==> src/rtl/sha256_pkg.sv <==
// Shared sizing and FSM state type for the SHA-256 digest serialiser.
package sha256_pkg;

  localparam int unsigned HASH_W         = 256;
  localparam int unsigned WORD_W         = 32;
  localparam int unsigned WORDS_PER_HASH = 8;
  localparam int unsigned CNT_W          = 3;
  localparam int unsigned DROP_W         = 10;

  typedef enum logic {
    IDLE  = 1'b0,
    SHIFT = 1'b1
  } state_t;

endpackage

==> src/rtl/sha256_hash_serialiser.sv <==
// Serialises a 256-bit digest into eight 32-bit words, MSW first.
// Optional SHA256_HASH_SERIALISER_ERR_DROP_EN: consume and count erroneous digests.
module sha256_hash_serialiser
  import sha256_pkg::*;
(
  input  logic              clk,
  input  logic              nrst,
  input  logic              en,
  input  logic              sync_rst,
  input  logic [HASH_W-1:0] hash_in,
  input  logic              hash_in_err,
  input  logic              hash_in_last,
  input  logic              hash_in_valid,
  output logic              hash_in_ready,
  output logic [WORD_W-1:0] data_out,
  output logic              data_out_err,
  output logic              data_out_hash_last,
  output logic              data_out_last,
  output logic              data_out_valid,
  input  logic              data_out_ready,
  output logic [DROP_W-1:0] status_drop_count
);

  state_t            state, state_n;
  logic [CNT_W-1:0]  word_cnt, word_cnt_n;
  logic [HASH_W-1:0] hash_reg, hash_reg_n;
  logic              err_reg, err_reg_n;
  logic              last_reg, last_reg_n;

  logic active;
  logic word7;
  logic cap;
  logic out_hs;
  logic drop_now;

  // Handshakes are suppressed while any reset is asserted or en is low.
  assign active = nrst & ~sync_rst & en;
  assign word7  = (word_cnt == CNT_W'(WORDS_PER_HASH - 1));

  assign data_out_valid = active & (state == SHIFT);
  assign hash_in_ready  = active & ((state == IDLE) |
                                    ((state == SHIFT) & word7 & data_out_ready));

  assign cap    = hash_in_valid & hash_in_ready;
  assign out_hs = data_out_valid & data_out_ready;

  assign data_out           = hash_reg[(HASH_W - 1) - (WORD_W * int'(word_cnt)) -: WORD_W];
  assign data_out_err       = err_reg;
  assign data_out_hash_last = (state == SHIFT) & word7;
  assign data_out_last      = (state == SHIFT) & word7 & last_reg;

`ifdef SHA256_HASH_SERIALISER_ERR_DROP_EN
  logic [DROP_W-1:0] drop_cnt, drop_cnt_n;

  assign drop_now          = cap & hash_in_err;
  assign status_drop_count = drop_cnt;

  always_comb begin
    drop_cnt_n = drop_cnt;
    if (drop_now && (drop_cnt != '1))
      drop_cnt_n = drop_cnt + DROP_W'(1);
  end

  always_ff @(posedge clk or negedge nrst) begin
    if (!nrst)         drop_cnt <= '0;
    else if (sync_rst) drop_cnt <= '0;
    else if (en)       drop_cnt <= drop_cnt_n;
  end
`else
  assign drop_now          = 1'b0;
  assign status_drop_count = '0;
`endif

  // A capture on the word-7 handshake overrides the return to IDLE, giving gapless digests.
  always_comb begin
    state_n    = state;
    word_cnt_n = word_cnt;
    hash_reg_n = hash_reg;
    err_reg_n  = err_reg;
    last_reg_n = last_reg;
    if (out_hs) begin
      if (word7) begin
        state_n    = IDLE;
        word_cnt_n = '0;
      end else begin
        word_cnt_n = word_cnt + CNT_W'(1);
      end
    end
    if (cap && !drop_now) begin
      state_n    = SHIFT;
      word_cnt_n = '0;
      hash_reg_n = hash_in;
      err_reg_n  = hash_in_err;
      last_reg_n = hash_in_last;
    end
  end

  always_ff @(posedge clk or negedge nrst) begin
    if (!nrst) begin
      state    <= IDLE;
      word_cnt <= '0;
      hash_reg <= '0;
      err_reg  <= 1'b0;
      last_reg <= 1'b0;
    end else if (sync_rst) begin
      state    <= IDLE;
      word_cnt <= '0;
      hash_reg <= '0;
      err_reg  <= 1'b0;
      last_reg <= 1'b0;
    end else if (en) begin
      state    <= state_n;
      word_cnt <= word_cnt_n;
      hash_reg <= hash_reg_n;
      err_reg  <= err_reg_n;
      last_reg <= last_reg_n;
    end
  end

endmodule

==> config.mk <==
export PLATFORM = ihp-sg13g2
export DESIGN_NAME = sha256_hash_serialiser
export DESIGN_NICKNAME = d
export VERILOG_FILES = /design/src/rtl/sha256_pkg.sv /design/src/rtl/sha256_hash_serialiser.sv
export SDC_FILE = /design/constraint.sdc
export NUM_CORES = 1
export LEC_CHECK = 0
export BUFFER_PORTS_ARGS = -buffer_cell sg13g2_buf_4
export CAP_MARGIN = 0
export CORE_ASPECT_RATIO = 1.75
export CORE_MARGIN = 25
export CORE_UTILIZATION = 55
export CTS_CLUSTER_DIAMETER = 80
export CTS_CLUSTER_SIZE = 7
export DETAILED_ROUTE_END_ITERATION = 10
export GPL_TIMING_DRIVEN = 0
export MAX_ROUTING_LAYER = Metal4
export PLACE_DENSITY = 0.81
export RECOVER_POWER = 25
export REMOVE_ABC_BUFFERS = 1
export SLEW_MARGIN = 20
export SYNTH_ARGS = -nofsm -noshare
export SYNTH_HDL_FRONTEND = slang
export SYNTH_SLANG_ARGS = --single-unit
==> constraint.sdc <==
create_clock -name clk -period 1.5 [get_ports clk]
set_input_delay 0.15 -clock clk [delete_from_list [all_inputs] [get_ports clk]]
set_output_delay 0.15 -clock clk [all_outputs]
set_load 0.02 [all_outputs]
==> metrics, run 1 <==
cell with the most instances after synthesis=mux2_1; Area growth, synth to finish=38.4%; worst path required time=1.68 ns; cell count after synthesis=989; routed len/inst=38.7 um; die area=69,600 um^2; crit path capture type=flop; HP Start=hash_in[209]; Peak Freq=680 MHz; GRT overflow=0; port bufs=300; TritonCTS buffer count=47; TritonCTS clock tree=done; hold crit path type=input pin to flop; GRT Util Overall=0.144; CP max FO=8; final worst slack=0.0299 ns; synth cell count leaders=mux2_1 (290), dfrbpq_1 (262), nor2b_1 (258), mux4_1 (64), buf_1 (45); Die Span X=210 um; Comb pwr share=0.082; Int Pwr=15.0 mW; Clock power frac=0.365; n_taps=0; Synth top area share=0.518; initial core utilization=0.561; routed vias=9,940; first-pass GRT wire length=81.2 mm; RSZ-0062 raised after global routing=true; crit-path max cell delay=0.22 ns; largest net degree at the start of global routing=9; Die Y=331 um; final wirelength=61.0 mm; minimum clock period=1.47 ns; final setup fails=0; core area=44,100 um^2; leak pwr=1010 nW; relative slew slack=0.857; Top FF cell, synth=dfrbpq_1; mapped cell area=24,800 um^2; H-tree depth=3; RR Endpoint=hash_reg[163]$_DFFE_PN0P_; part of the Yosys area used for sequential elements=0.518; flops & latches, synth=262; WP data arrival=1.65 ns; IR drop worst, VDD=0.00725 V; final slew viol count=0; TNS Setup=0 ns; clk buf depth=3; Setup Skew=0.00555 ns; Final Hold Viols=0; CP max-delay cell=buf_1; DRT iter0 DRCs=534; switching portion of total power=0.155; YS warnings=1; GPL Wtd Cong=0.686; ANT nets after route=0; n_diodes=0; status=finished, final reports clean; DRT Pass-1 Iters=5; vias in the first global route=10,200; FF-to-FF path depth=10; Crit Path Class=input pin to flop; FP Rows=73; fraction of layout cells with a size suffix above 1=0.270; clock-pin slew on the worst setup and hold paths=0.03 ns; FF-to-FF Start=word_cnt[0]$_DFFE_PN0P_; Slew @ Worst Pin=0.358 ns; Final Cycle Share=0.980; Clock Sinks=262; Setup WS pre-CTS=-1.30 ns; # nets final=1,837; Critical path buffers and inverters=7; Max-Cap Viols=0; CP Launch Type=input pin; Top delay family on crit path=buffers and inverters; hpwl dp=42.7 mm; initial antenna violation count=0; CP Cell Sequence=buf_4 -> buf_1 -> buf_2 -> nand3b_1 -> a21oi_2 -> nand2_2 -> buf_8 -> buf_16 -> buf_2 -> buf_4 -> mux2_1; area leader, netlist=dfrbpq_1; DRC=0; Vias/cell=6.32; Sequential Power Share=0.553; top cells by area, synth=dfrbpq_1 (52%), mux2_1 (21%), mux4_1 (9.8%); R2R setup slack=0.08 ns; num ports=311; max FFs per register=256; Root Buffer=buf_8; synth unique cells=25; Worst-Skew Late Latency=0.31 ns; Endpoint, Worst Hold=hash_reg[209]$_DFFE_PN0P_; P per Cell Area=519 nW/um^2; Min-Delay Path Depth=2; max-fanout violation count=0; switching pwr=2.76 mW; Avg Synthesized Cell Area=25.0 um^2
==> per-layer routing <==
layer | global-route usage | wire length, um | up-vias
Metal1 | - | - | 4930
Metal2 | 0.272 | 35100 | 4823
Metal3 | 0.155 | 24600 | 187
Metal4 | 0.00101 | 1260 | 0
Metal5 | - | 0 | -
==> power by group through the flow <==
stage	clock network [mW]	logic, mW	registers [mW]
2_1_floorplan	0	0.568	9.90
3_3_place_gp	0	1.23	9.94
3_5_place_dp	0	1.13	9.91
4_1_cts	6.48	1.19	9.84
5_1_grt	6.75	1.54	9.86
6_report	6.49	1.46	9.85
==> cell families (layout without fill, tap and decap cells) <==
group | after synthesis | count (layout) | share of synthesized area
buffers and inverters | 91 | 667 | 0.0663
muxes | 354 | 354 | 0.311
DFF | 262 | 262 | 0.518
AOI/OAI and AO/OA | 2 | 2 | 0.000953
xor gates and xnor gates | 3 | 3 | 0.00176
and+or+nand+nor | 276 | 276 | 0.101
other | 1 | 10 | 0.000293
==> per-stage QoR <==
step / power [mW] / util / area, um^2 / instances / hold slack, ns
global route: 18.2 / 0.777 / 34300 / 1574 / -0.00562
finish: 17.8 / 0.777 / 34300 / 1574 / 0.0377
global placement: 11.2 / 0.625 / 27500 / 1209 / 0.322
CTS: 17.5 / 0.717 / 31600 / 1446 / 0.000281
detailed placement: 11.0 / 0.652 / 28700 / 1373 / 0.342
floorplan: 10.5 / - / 23200 / 909 / 0.209
==> area by class of cell <==
type                            count  area (um^2)
Tie cell                           10         72.6
Multi-Input combinational cell    635        10300
Inverter                            2         10.9
Fill cell                        1444         9840
Clock inverter                      1         10.9
Timing Repair Buffer              615         9030
Sequential cell                   262        12800
Clock buffer                       49         2030
==> layout by cell type (no fill, tap or decap), drive strengths merged, types with 2 or more instances in the layout <==
cell type,n
mux4,64
inv,3
nor2b,258
nand2,2
nor2,3
tielo,10
dfrbpq,262
nor3,5
buf,519
nand3,2
dlygate4sd3,145
and2,2
mux2,290
xnor2,2
==> worst max-delay path by stage <==
stage,startpoint,endpoint,cells after the start
finish,nrst,hash_reg[163]$_DFFE_PN0P_,11
global route,nrst,hash_reg[163]$_DFFE_PN0P_,11
CTS,word_cnt[2]$_DFFE_PN0P_,hash_reg[151]$_DFFE_PN0P_,10
detailed placement,nrst,hash_reg[133]$_DFFE_PN0P_,13
global placement,word_cnt[0]$_DFFE_PN0P_,hash_reg[157]$_DFFE_PN0P_,4
floorplan,word_cnt[0]$_DFFE_PN0P_,data_out_err$_DFFE_PN0P_,4
==> what timing repair did <==
| action | 4_1_cts | 5_1_grt |
|---|---|---|
| setup endpoints to repair | 298 | 209 |
| setup buffers | 2 | 6 |
| endpoints found under the hold margin | 22 | 123 |
| hold buffers | 22 | 123 |
| pin swaps | 4 | 3 |
| resized for setup | 117 | 67 |
(Power assumes the default switching activity.)
==> run 2, diff against run 1 <==
--- a/config.mk
+++ b/config.mk
@@ -9,13 +9,14 @@
 export CAP_MARGIN = 0
 export CORE_ASPECT_RATIO = 1.75
 export CORE_MARGIN = 25
-export CORE_UTILIZATION = 55
+export CORE_UTILIZATION = 51
+export CTS_BUF_LIST = sg13g2_buf_4 sg13g2_buf_8
 export CTS_CLUSTER_DIAMETER = 80
 export CTS_CLUSTER_SIZE = 7
 export DETAILED_ROUTE_END_ITERATION = 10
 export GPL_TIMING_DRIVEN = 0
 export MAX_ROUTING_LAYER = Metal4
-export PLACE_DENSITY = 0.81
+export PLACE_DENSITY = 0.78
 export RECOVER_POWER = 25
 export REMOVE_ABC_BUFFERS = 1
 export SLEW_MARGIN = 20
==> constraint.sdc (replaced) <==
create_clock -name clk -period 1.28 [get_ports clk]
set_input_delay 0.128 -clock clk [delete_from_list [all_inputs] [get_ports clk]]
set_output_delay 0.128 -clock clk [all_outputs]
set_load 0.02 [all_outputs]
==> metrics, run 2 (synthesis gave the netlist of run 1 again) <==
status=finished with violations (was finished, final reports clean); failing checks=negative setup slack; Area growth, synth to finish=49.6% (was 38.4%); GRT overflow=0 (unchanged); max-fanout violation count=0 (unchanged); final worst slack=-0.162 ns (was 0.0299 ns); Root Buffer=buf_8 (unchanged); first-pass GRT wire length=82.5 mm (was 81.2 mm); Die Span X=217 um (was 210 um); clk buf depth=3 (unchanged); cell repeated most along the worst path=buf_16; CP Cell Sequence=buf_8 -> buf_16 -> buf_16 -> nand4_1 -> a21oi_2 -> nand2_2 -> buf_8 -> buf_16 -> buf_16 -> buf_16 -> buf_16 -> mux2_1 (was buf_4 -> buf_1 -> buf_2 -> nand3b_1 -> a21oi_2 -> nand2_2 -> buf_8 -> buf_16 -> buf_2 -> buf_4 -> mux2_1); Worst-Skew Late Latency=0.29 ns (was 0.31 ns); Max-Cap Viols=0 (unchanged); Final Cycle Share=1.13; crit-path max cell delay=0.20 ns (was 0.22 ns); hold crit path type=input pin to flop (unchanged); commonest non-fill, non-tap cell in the layout=buf_4 (unchanged); DRT Pass-1 Iters=5 (unchanged); Peak Freq=694 MHz; max FFs per register=256 (unchanged); DRT iter0 DRCs=636 (was 534); CP Launch Type=flop (was input pin); ANT nets after route=0 (unchanged); hpwl dp=42.7 mm (about the same); port bufs=300 (unchanged); Reg area=12,800 um^2 (unchanged); Final Hold Viols=0 (unchanged); Die Y=341 um (was 331 um); Power Total=18.5 mW (was 17.8 mW); Setup Skew=0.00699 ns (was 0.00555 ns); relative slew slack=0.891 (was 0.857); routed vias=10,500 (was 9,940); final slew viol count=0 (unchanged); clock-pin slew on the worst setup and hold paths=0.03 ns (about the same); final wirelength=64.5 mm (was 61.0 mm); vias in the first global route=10,300 (was 10,200); WP data arrival=1.61 ns (was 1.65 ns); Clock Sinks=262 (unchanged); # nets final=1,951 (was 1,837); CP max FO=8 (unchanged); Vias/cell=6.20 (was 6.32); H-tree depth=3 (unchanged); n_diodes=0 (unchanged); Setup WS pre-CTS=-1.55 ns (was -1.30 ns); fraction of layout cells with a size suffix above 1=0.284 (was 0.270); final setup fails=286 (was 0); uppermost routed layer=Metal4 (unchanged); layout filler cell count=1,504 (was 1,444); IR drop worst, VDD=0.0100 V (was 0.00725 V); leak pwr=1130 nW (was 1010 nW); Crit Path Class=flop to flop (was input pin to flop); wl on Metal2=37.0 mm (was 35.1 mm); placed cells=1,371 (was 1,373); GRT Util Overall=0.137 (was 0.144); routed len/inst=38.2 um (was 38.7 um); TNS Setup=-23.52 ns (was 0 ns); crit path capture type=flop (unchanged); initial antenna violation count=0 (unchanged); n_taps=0 (unchanged); routed wl Metal3=25.7 mm (was 24.6 mm); area of the multi-input gates=10,300 um^2 (about the same); RSZ-0062 raised after global routing=true (unchanged); TritonCTS clock tree=done (unchanged); die area=73,900 um^2 (was 69,600 um^2); DRC=0 (unchanged); commonest non-fill, non-tap cells in the layout=buf_4 (293), mux2_1 (290), dfrbpq_1 (259), nor2b_1 (258), dlygate4sd3_1 (198) (was buf_4 (315), mux2_1 (290), dfrbpq_1 (259), nor2b_1 (258), dlygate4sd3_1 (145)); initial core utilization=0.519 (was 0.561); GPL Wtd Cong=0.678 (was 0.686); Slew @ Worst Pin=0.272 ns (was 0.358 ns); CP max-delay cell=dfrbpq_2 (was buf_1); minimum clock period=1.44 ns; Metal4 WL=1.86 mm (was 1.26 mm); largest net degree at the start of global routing=9 (unchanged); worst path required time=1.44 ns (was 1.68 ns); core area=47,700 um^2 (was 44,100 um^2); num ports=311 (unchanged); FP Rows=76 (was 73); P per Cell Area=501 nW/um^2 (was 519 nW/um^2); fin cells=1,688 (was 1,574); TritonCTS buffer count=47 (unchanged)
==> run 2: cell count changes in the layout (fill, tap and decap cells not counted), sizes merged <==
cell | before | now
buf | 519 | 580
dlygate4sd3 | 145 | 198
==> run 2: what timing repair did <==
item | 4_1_cts | 5_1_grt
resized for setup | 290 | 70
hold buffers | 4 | 194
hold endpoints to repair | 4 | 194
setup endpoints to repair | 298 | 294
setup buffers | 49 | 33
pin swaps | 6 | 7
==> run 2: through the flow <==
stage	area [um^2]	utilization	hold WS, ns
after global placement	27500	0.577	0.324
final	37000	0.776	0.0310
after CTS	32900	0.689	0.000621
after floorplan	23200	-	0.187
after global routing	37000	0.776	-0.00409
after detailed placement	28700	0.602	0.323
==> run 2: worst paths after layout <==
check                                             start                        to  slack, ns  depth (start not counted)
worst min register to register        state$_DFFE_PN0P_         state$_DFFE_PN0P_       0.37                          2
worst max register to register  word_cnt[0]$_DFFE_PN0P_  hash_reg[54]$_DFFE_PN0P_      -0.16                         12
worst max-delay path            word_cnt[0]$_DFFE_PN0P_  hash_reg[54]$_DFFE_PN0P_      -0.16                         12
worst min-delay path                        hash_in[56]  hash_reg[56]$_DFFE_PN0P_       0.03                          2
min in group asynchronous                          nrst  hash_reg[97]$_DFFE_PN0P_       0.31                          2
max in group asynchronous                          nrst  hash_reg[11]$_DFFE_PN0P_       0.14                          5
==> run 2: area by class of cell <==
class | instances | area share
Multi-Input combinational cell | 635 | 0.278
Inverter | 2 | 0.000294
Sequential cell | 262 | 0.347
Clock buffer | 49 | 0.0312
Clock inverter | 1 | 0.000294
Tie cell | 10 | 0.00196
Timing Repair Buffer | 729 | 0.342
==> run 2: critical path: cells and delay by family, from the launching register on <==
kind	cells	cell delay, ns
buffers and inverters	8	0.62
and+or+nand+nor	2	0.22
DFF	1	0.20
muxes	1	0.14
AOI/OAI and AO/OA	1	0.12
==> run 2: report_power, final <==
group	total [mW]	internal (mW)	switching, mW
combinational	2.00	1.35	0.644
sequential	11.5	11.4	0.0970
clock	5.02	2.83	2.20
total	18.5	15.6	2.94
==> run 2: per-layer routing <==
layer   GRT usage  vias up
Metal2      0.258     5090
Metal3      0.149      203
Metal4    0.00224        0
Metal1          -     5168
Metal5          -        -
==> run 3, diff against run 2 <==
--- a/config.mk
+++ b/config.mk
@@ -9,14 +9,14 @@
 export CAP_MARGIN = 0
 export CORE_ASPECT_RATIO = 1.75
 export CORE_MARGIN = 25
-export CORE_UTILIZATION = 51
+export CORE_UTILIZATION = 40
 export CTS_BUF_LIST = sg13g2_buf_4 sg13g2_buf_8
 export CTS_CLUSTER_DIAMETER = 80
 export CTS_CLUSTER_SIZE = 7
 export DETAILED_ROUTE_END_ITERATION = 10
 export GPL_TIMING_DRIVEN = 0
 export MAX_ROUTING_LAYER = Metal4
-export PLACE_DENSITY = 0.78
+export PLACE_DENSITY = 0.63
 export RECOVER_POWER = 25
 export REMOVE_ABC_BUFFERS = 1
 export SLEW_MARGIN = 20
==> metrics, run 3 (synthesis gave the netlist of run 1 again) <==
switching portion of total power=0.158 (about the same); Area growth, synth to finish=52.4% (was 49.6%); Slew @ Worst Pin=0.264 ns (was 0.272 ns); Min-Delay Path Depth=2 (unchanged); TritonCTS buffer count=47 (unchanged); status=finished with violations (unchanged); DRC=0 (unchanged); GPL Wtd Cong=0.691 (was 0.678); fraction of layout cells with a size suffix above 1=0.272 (was 0.284); Peak Freq=705 MHz (was 694 MHz); CP max FO=8 (unchanged); final wirelength=61.8 mm (was 64.5 mm); Critical path buffers and inverters=4 (was 8); TritonCTS clock tree=done (unchanged); WP data arrival=1.29 ns (was 1.61 ns); FF-to-FF path depth=10 (was 12); Die Y=379 um (was 341 um); Cell Area, Placed=28,800 um^2 (was 28,700 um^2); minimum clock period=1.42 ns (was 1.44 ns); Die Span X=238 um (was 217 um); relative slew slack=0.895 (was 0.891); GRT overflow=0 (unchanged); cell repeated most along the worst path=buf_16 (unchanged); crit-path max cell delay=0.24 ns (was 0.20 ns); Final Cycle Share=1.11 (was 1.13); CP Cell Sequence=buf_16 -> buf_16 -> buf_16 -> mux4_1 -> mux2_1 -> buf_8 (was buf_8 -> buf_16 -> buf_16 -> nand4_1 -> a21oi_2 -> nand2_2 -> buf_8 -> buf_16 -> buf_16 -> buf_16 -> buf_16 -> mux2_1); routed vias=10,100 (was 10,500); DRT iter0 DRCs=378 (was 636); cell area after layout=37,700 um^2 (was 37,000 um^2); clk buf depth=3 (unchanged); DRT Pass-1 Iters=4 (was 5); n_taps=0 (unchanged); GRT Util Overall=0.121 (was 0.137); P per Cell Area=496 nW/um^2 (was 501 nW/um^2); max-fanout violation count=0 (unchanged); failing checks=negative setup slack (unchanged); Comb pwr share=0.112 (was 0.108); routed len/inst=35.7 um (was 38.2 um); Reg area=12,800 um^2 (unchanged); layout filler cell count=2,698 (was 1,504); CP Launch Type=flop (unchanged); final worst slack=-0.138 ns (was -0.162 ns); final slew viol count=0 (unchanged); CP max-delay cell=dfrbpq_2 (unchanged); crit path capture type=primary output (was flop); Sequential Power Share=0.615 (was 0.622); leak pwr=1880 nW (was 1130 nW); num ports=311 (unchanged); Clock power frac=0.272 (was 0.271); FP Rows=86 (was 76); Max-Cap Viols=0 (unchanged); Crit Path Class=flop to primary output (was flop to flop); logic depth of the worst path, buffers included=6 (was 12); n_diodes=0 (unchanged); hold slack=0.0439 ns (was 0.0310 ns); core area=60,900 um^2 (was 47,700 um^2); die area=90,300 um^2 (was 73,900 um^2); Metal4 WL=441 um (was 1.86 mm); area of the multi-input gates=10,300 um^2 (about the same); port bufs=300 (unchanged); final setup fails=282 (was 286); first-pass GRT wire length=89.5 mm (was 82.5 mm); Worst-Skew Late Latency=0.30 ns (was 0.29 ns); Root Buffer=buf_8 (unchanged); initial antenna violation count=0 (unchanged); hold crit path type=input pin to flop (unchanged); IR drop worst, VDD=0.00900 V (was 0.0100 V); wl on Metal2=33.0 mm (was 37.0 mm); ANT nets after route=0 (unchanged); max FFs per register=256 (unchanged); largest net degree at the start of global routing=9 (unchanged); initial core utilization=0.407 (was 0.519); uppermost routed layer=Metal4 (unchanged); # nets final=1,995 (was 1,951); Final Hold Viols=0 (unchanged); clock-pin slew on the worst setup and hold paths=0.03 ns (about the same); Setup Skew=0.0101 ns (was 0.00699 ns); Vias/cell=5.81 (was 6.20); H-tree depth=3 (unchanged); Clock Sinks=262 (unchanged); switching pwr=2.95 mW (was 2.94 mW); vias in the first global route=11,500 (was 10,300); Int Pwr=15.8 mW (was 15.6 mW); worst path required time=1.15 ns (was 1.44 ns); RSZ-0062 raised after global routing=true (unchanged); commonest non-fill, non-tap cells in the layout=mux2_1 (290), buf_4 (290), dfrbpq_1 (259), nor2b_1 (258), dlygate4sd3_1 (256) (was buf_4 (293), mux2_1 (290), dfrbpq_1 (259), nor2b_1 (258), dlygate4sd3_1 (198)); hpwl dp=43.7 mm (was 42.7 mm); routed wl Metal3=28.3 mm (was 25.7 mm); Top delay family on crit path=multiplexers (was buffers and inverters)
==> run 3: cell types whose count changed in the layout (fill, tap and decap cells not counted), sizes merged <==
| cell | delta |
|---|---|
| buf | -13 |
| dlygate4sd3 | +58 |
==> run 3: final cells by class <==
type                       count  share of cell area
tie                           10             0.00192
clock buffer                  50              0.0312
sequential                   262               0.340
inverter                       2            0.000288
multi-input combinational    635               0.272
timing repair buffer         773               0.354
clock inverter                 1            0.000144
==> run 3: per-stage QoR <==
| step | power, mW | setup WS, ns | cells | utilization | setup TNS [ns] |
|---|---|---|---|---|---|
| after floorplan | 12.3 | -4.80 | 909 | - | -1301.71 |
| after global placement | 13.1 | -7.10 | 1209 | 0.453 | -2126.68 |
| after detailed placement | 13.0 | -1.15 | 1375 | 0.472 | -281.73 |
| after CTS | 18.6 | -0.173 | 1685 | 0.605 | -27.29 |
| after global routing | 19.2 | -0.240 | 1733 | 0.620 | -44.53 |
| final | 18.7 | -0.138 | 1733 | 0.620 | -21.28 |
==> run 3: power by group through the flow <==
stage               logic, mW  clock network (mW)  registers, mW
CTS                      1.98                5.15           11.5
finish                   2.10                5.10           11.5
global placement         1.47                   0           11.7
global route             2.22                5.46           11.5
floorplan               0.666                   0           11.6
detailed placement       1.33                   0           11.6
==> run 3: path summary, 6_finish.rpt <==
kind / slack, ns / endpoint / start
worst max-delay path: -0.14 / data_out[19] / word_cnt[0]$_DFFE_PN0P_
worst min-delay path: 0.04 / hash_reg[157]$_DFFE_PN0P_ / hash_in[157]
worst max register to register: -0.11 / hash_reg[197]$_DFFE_PN0P_ / word_cnt[0]$_DFFE_PN0P_
worst min register to register: 0.34 / state$_DFFE_PN0P_ / state$_DFFE_PN0P_
max in group asynchronous: -0.02 / hash_reg[120]$_DFFE_PN0P_ / nrst
min in group asynchronous: 0.35 / hash_reg[62]$_DFFE_PN0P_ / nrst
==> run 3: what timing repair did <==
item / CTS / global route
endpoints found under the hold margin: 207 / 49
hold buffers: 207 / 49
setup buffers: 54 / 18
gates resized for setup: 331 / 59
endpoints found under the setup margin: 314 / 292
pin swaps: 4 / 4
==> run 3: layer usage <==
| layer | vias up | global-route usage |
|---|---|---|
| Metal5 | - | - |
| Metal4 | 0 | 0 |
| Metal3 | 48 | 0.144 |
| Metal2 | 4779 | 0.212 |
| Metal1 | 5247 | - |
